===== config.mk =====
export PLATFORM = asap7
export DESIGN_NAME = cnt4bit
export DESIGN_NICKNAME = d
export VERILOG_FILES = /design/src/rtl/cnt4bit.sv
export SDC_FILE = /design/constraint.sdc
export NUM_CORES = 1
export LEC_CHECK = 0
export BUFFER_PORTS_ARGS = -buffer_cell BUFx2_ASAP7_75t_R
export CAP_MARGIN = 10
export CORE_AREA = 3 3 7.1 7.3
export CORNER = TC
export CTS_BUF_LIST = BUFx4_ASAP7_75t_R
export DETAILED_ROUTE_END_ITERATION = 10
export DIE_AREA = 0 0 10.1 10.3
export PLACE_DENSITY = 0.54
export SLEW_MARGIN = 10
export SYNTH_ARGS = -nofsm -noshare
export SYNTH_HDL_FRONTEND = slang
export SYNTH_SLANG_ARGS = --single-unit

===== constraint.sdc =====
# times in ps, capacitances in fF
create_clock -name pin2 -period 220 [get_ports pin2]
set_input_delay 0 -clock pin2 [delete_from_list [all_inputs] [get_ports pin2]]
set_output_delay 0 -clock pin2 [all_outputs]
set_load 5 [all_outputs]

===== src/rtl/cnt4bit.sv =====
// rtl/cnt4bit.sv - 74161 synchronous 4-bit binary counter, pin-level model
module cnt4bit (
    input  logic pin1,   // CLR_n
    input  logic pin2,   // CLK
    input  logic pin3,   // A
    input  logic pin4,   // B
    input  logic pin5,   // C
    input  logic pin6,   // D
    input  logic pin7,   // ENP
    input  logic pin8,   // GND
    input  logic pin9,   // LOAD_n
    input  logic pin10,  // ENT
    output logic pin11,  // QD
    output logic pin12,  // QC
    output logic pin13,  // QB
    output logic pin14,  // QA
    output logic pin15,  // RCO
    input  logic pin16   // VCC
);

    logic [3:0] r_q;
    logic [3:0] w_load_data;
    logic       w_count_en;
    logic       w_unused;

    assign w_load_data = {pin6, pin5, pin4, pin3};
    assign w_count_en  = pin7 & pin10;

    // Supply pins exist only to keep the pinout complete.
    assign w_unused = pin8 ^ pin16;

    // Clear is asynchronous and dominates; load outranks counting.
    always_ff @(posedge pin2 or negedge pin1) begin
        if (!pin1) begin
            r_q <= 4'b0000;
        end else if (!pin9) begin
            r_q <= w_load_data;
        end else if (w_count_en) begin
            r_q <= r_q + 4'd1;
        end
    end

    assign {pin11, pin12, pin13, pin14} = r_q;

    // Terminal count is gated only by ENT so stages can cascade through it.
    assign pin15 = pin10 & (&r_q);

endmodule


==> reports/results.ini <==
[synth]
ys.warnings.count = 1
netlist_top_cells_count = AND2x2, INVx1, OR3x1, DFFASRHQNx1
synth_area_per_cell_um2 = 0.128
seq_area_frac_synth_pct = 38.2
synth_cell_types = 16
ys_top_cells_by_area = DFFASRHQNx1, AND2x2, OR3x1, AO31x2, INVx1
synth_ff_type = DFFASRHQNx1
synth_area_um2 = 3.97
async_reset_ff_share_pct = 100
synth-seq-cells = 4
yosysTopAreaCellShare_pct = 38.2
yosysTopAreaCell = DFFASRHQNx1
synthCells = 31

[setup_path]
cp_top_family = simple AND/OR/NAND/NOR gates
critPathBufInv = 2
critPathRequiredTime_ps = 220
cp_common_cell = OR3x1
cp.arrival_ps = 212
crit_chain = OR3x1 > OR3x1 > INVx1 > BUFx3
criticalPathCategory = register to output pin
cpMaxStageDelayCell = DFFASRHQNx1
cp-end-kind = output pin
crit_fanout = 3
max_stage_delay_ps = 65
start_kind = register

[drt]
drc = 0
wl_m2_um = 42
wl_per_cell_um = 1.30
finalWirelength_um = 118
vias = 373
wl_m4_um = 14
dr.pass1.iters = 3
drt.antenna.violating_nets = 0
drt_iter0_markers = 3
highest_layer = M5
vias_per_cell = 4.10
m3_length_um = 44

[clock_network]
htree_num_levels = 1
cts_buffers = 3
clkTransAtPathRegs_ps = 10
cts.root.buffer_cell = BUFx4
cts_tree = built
insertion_delay_ps = 44
cts_sinks = 4
clock_path_buffers = 2

[placement]
placed_cell_area_um2 = 5.92
post-place-ws_ps = 35.8
detailed_place_hpwl_um = 97.8
portBuffers = 13
gp_congestion = 0.442

[power_and_ir_drop]
power_density_nw_per_um2 = 11800
ir_drop_uv = 3370
clkPwrFrac_pct = 39.5
leakagePower_nw = 4.93
sw_frac_of_total_pct = 30.0
netSwitchingPower_uw = 25.0
p_seq_share_pct = 26.7
comb_power_share_pct = 33.8
p_int_uw = 58.3

[min_path]
hold_path_class = input port to register

[grt]
grt_pass1_wl_um = 182
grt_max_degree = 8
grt_overflow = 0
track_usage_pct = 1.52
grt_pass1_vias = 390

[timing]
max_freq_ghz = 4.71
finalCritPeriodShare_pct = 96.5
max_slew_margin_pct = 85.4
skew_ps = 0.650
hold_viol = 0
min_period_ps = 212
setup_slack_ps = 7.79
tns_ps = 0
rsz0062_at_grt = false
worst_pin_slew_ps = 46.7
setup-violations-final = 0
final-max-slew-violation-count = 0

[finish]
nets = 74
top_register = r_q
reg_top3 = r_q: 4 flops
layout-drive-gt1-share_pct = 62.3
syn2layout_area_growth_pct = 78.7
diodes = 0
largest_reg_flops = 4
final_cell_area_um2 = 7.09
fill_cells = 102

[floorplanning]
fp.coreArea_um2 = 16.4
start_util_pct = 24.2
die_h_um = 10.3
dieArea_um2 = 104
dieWidth_um = 10.1
io_pins = 16
row_count = 15

[outcome]
status = complete, no violations

[run]
maxCapViolations = 0

==> what timing repair did <==
action,in CTS,in global routing
resized for setup,0,1
pin swaps,0,1
setup endpoints to repair,1,1
hold endpoints to repair,7,0
setup buffers,2,1
hold buffers,8,0
==> cell families (layout without fill, tap and decap cells) <==
family	after synthesis	count (layout)	synth area share [%]
flip-flops	4	4	38.2
other	1	4	1.10
AO/OA/AOI/OAI	5	5	18.0
buffers and inverters	7	34	8.82
XOR/XNOR	1	1	4.04
AND/OR/NAND/NOR	13	13	29.8
==> worst paths after layout <==
| check | from | endpoint | slack [ps] | depth (start not counted) |
|---|---|---|---|---|
| min in group asynchronous | pin1 | r_q[3] | 10 | 5 |
| hold / removal | pin4 | r_q[1] | 1 | 3 |
| max in group asynchronous | pin1 | r_q[1] | 195 | 5 |
| setup / recovery | r_q[2] | pin15 | 8 | 4 |
| setup reg to reg | r_q[2] | r_q[3] | 26 | 5 |
| hold reg to reg | r_q[2] | r_q[2] | 101 | 2 |
==> metal layers <==
metal | up-vias | track usage (%)
M1 | 160 | -
M2 | 180 | 2.69
M3 | 22 | 2.07
M4 | 11 | 1.34
M5 | 0 | 1.67
M6 | 0 | 0
M7 | - | 0
==> through the flow <==
step / hold WS, ps / total power, mW / std cells / utilization, %
2_1_floorplan: -21.2 / 0.0381 / 34 / -
3_3_place_gp: -5.09 / 0.0459 / 77 / 36.1
3_5_place_dp: -4.99 / 0.0458 / 77 / 36.1
4_1_cts: 1.63 / 0.0836 / 90 / 42.6
5_1_grt: 0.965 / 0.0877 / 91 / 43.2
6_report: 1.26 / 0.0833 / 91 / 43.2
==> layout by cell type, fill, tap and decap left out <==
cell	instances
AO221x2	1
BUFx3	4
AND2x2	5
OAI21x1	1
AO31x2	1
AND4x1	1
INVx3	1
OR3x1	5
AO21x1	1
AND5x1	1
BUFx4	3
INVx2	1
BUFx2	20
INVx1	5
DFFASRHQNx1	4
NAND2x1	1
TIEHIx1	4
OA211x2	1
XNOR2x2	1
==> power by group through the flow <==
stage               sequential, mW  clock [mW]  combinational [mW]
floorplan                   0.0232           0              0.0149
global placement            0.0238           0              0.0221
detailed placement          0.0236           0              0.0222
CTS                         0.0222      0.0334              0.0280
global route                0.0225      0.0355              0.0297
finish                      0.0222      0.0329              0.0282
==> cell type report <==
class                      instances  area, µm²  area share (%)
clock buffer                       3      0.306            4.32
inverter                           7      0.350            4.94
multi-input combinational         19       2.06            29.0
sequential                         4       1.52            21.4
tap                               30      0.875            12.3
tie                                4      0.175            2.47
timing repair buffer              24       1.81            25.5
==> worst reg2reg max path, delay by kind of cell (launching register included) <==
kind / cells / stage delay [ps]
simple gates: 1 / 40
buf+inv: 2 / 39
flops: 1 / 65
compound gates: 2 / 34
Note: power is estimated with default switching activity, not from simulation.
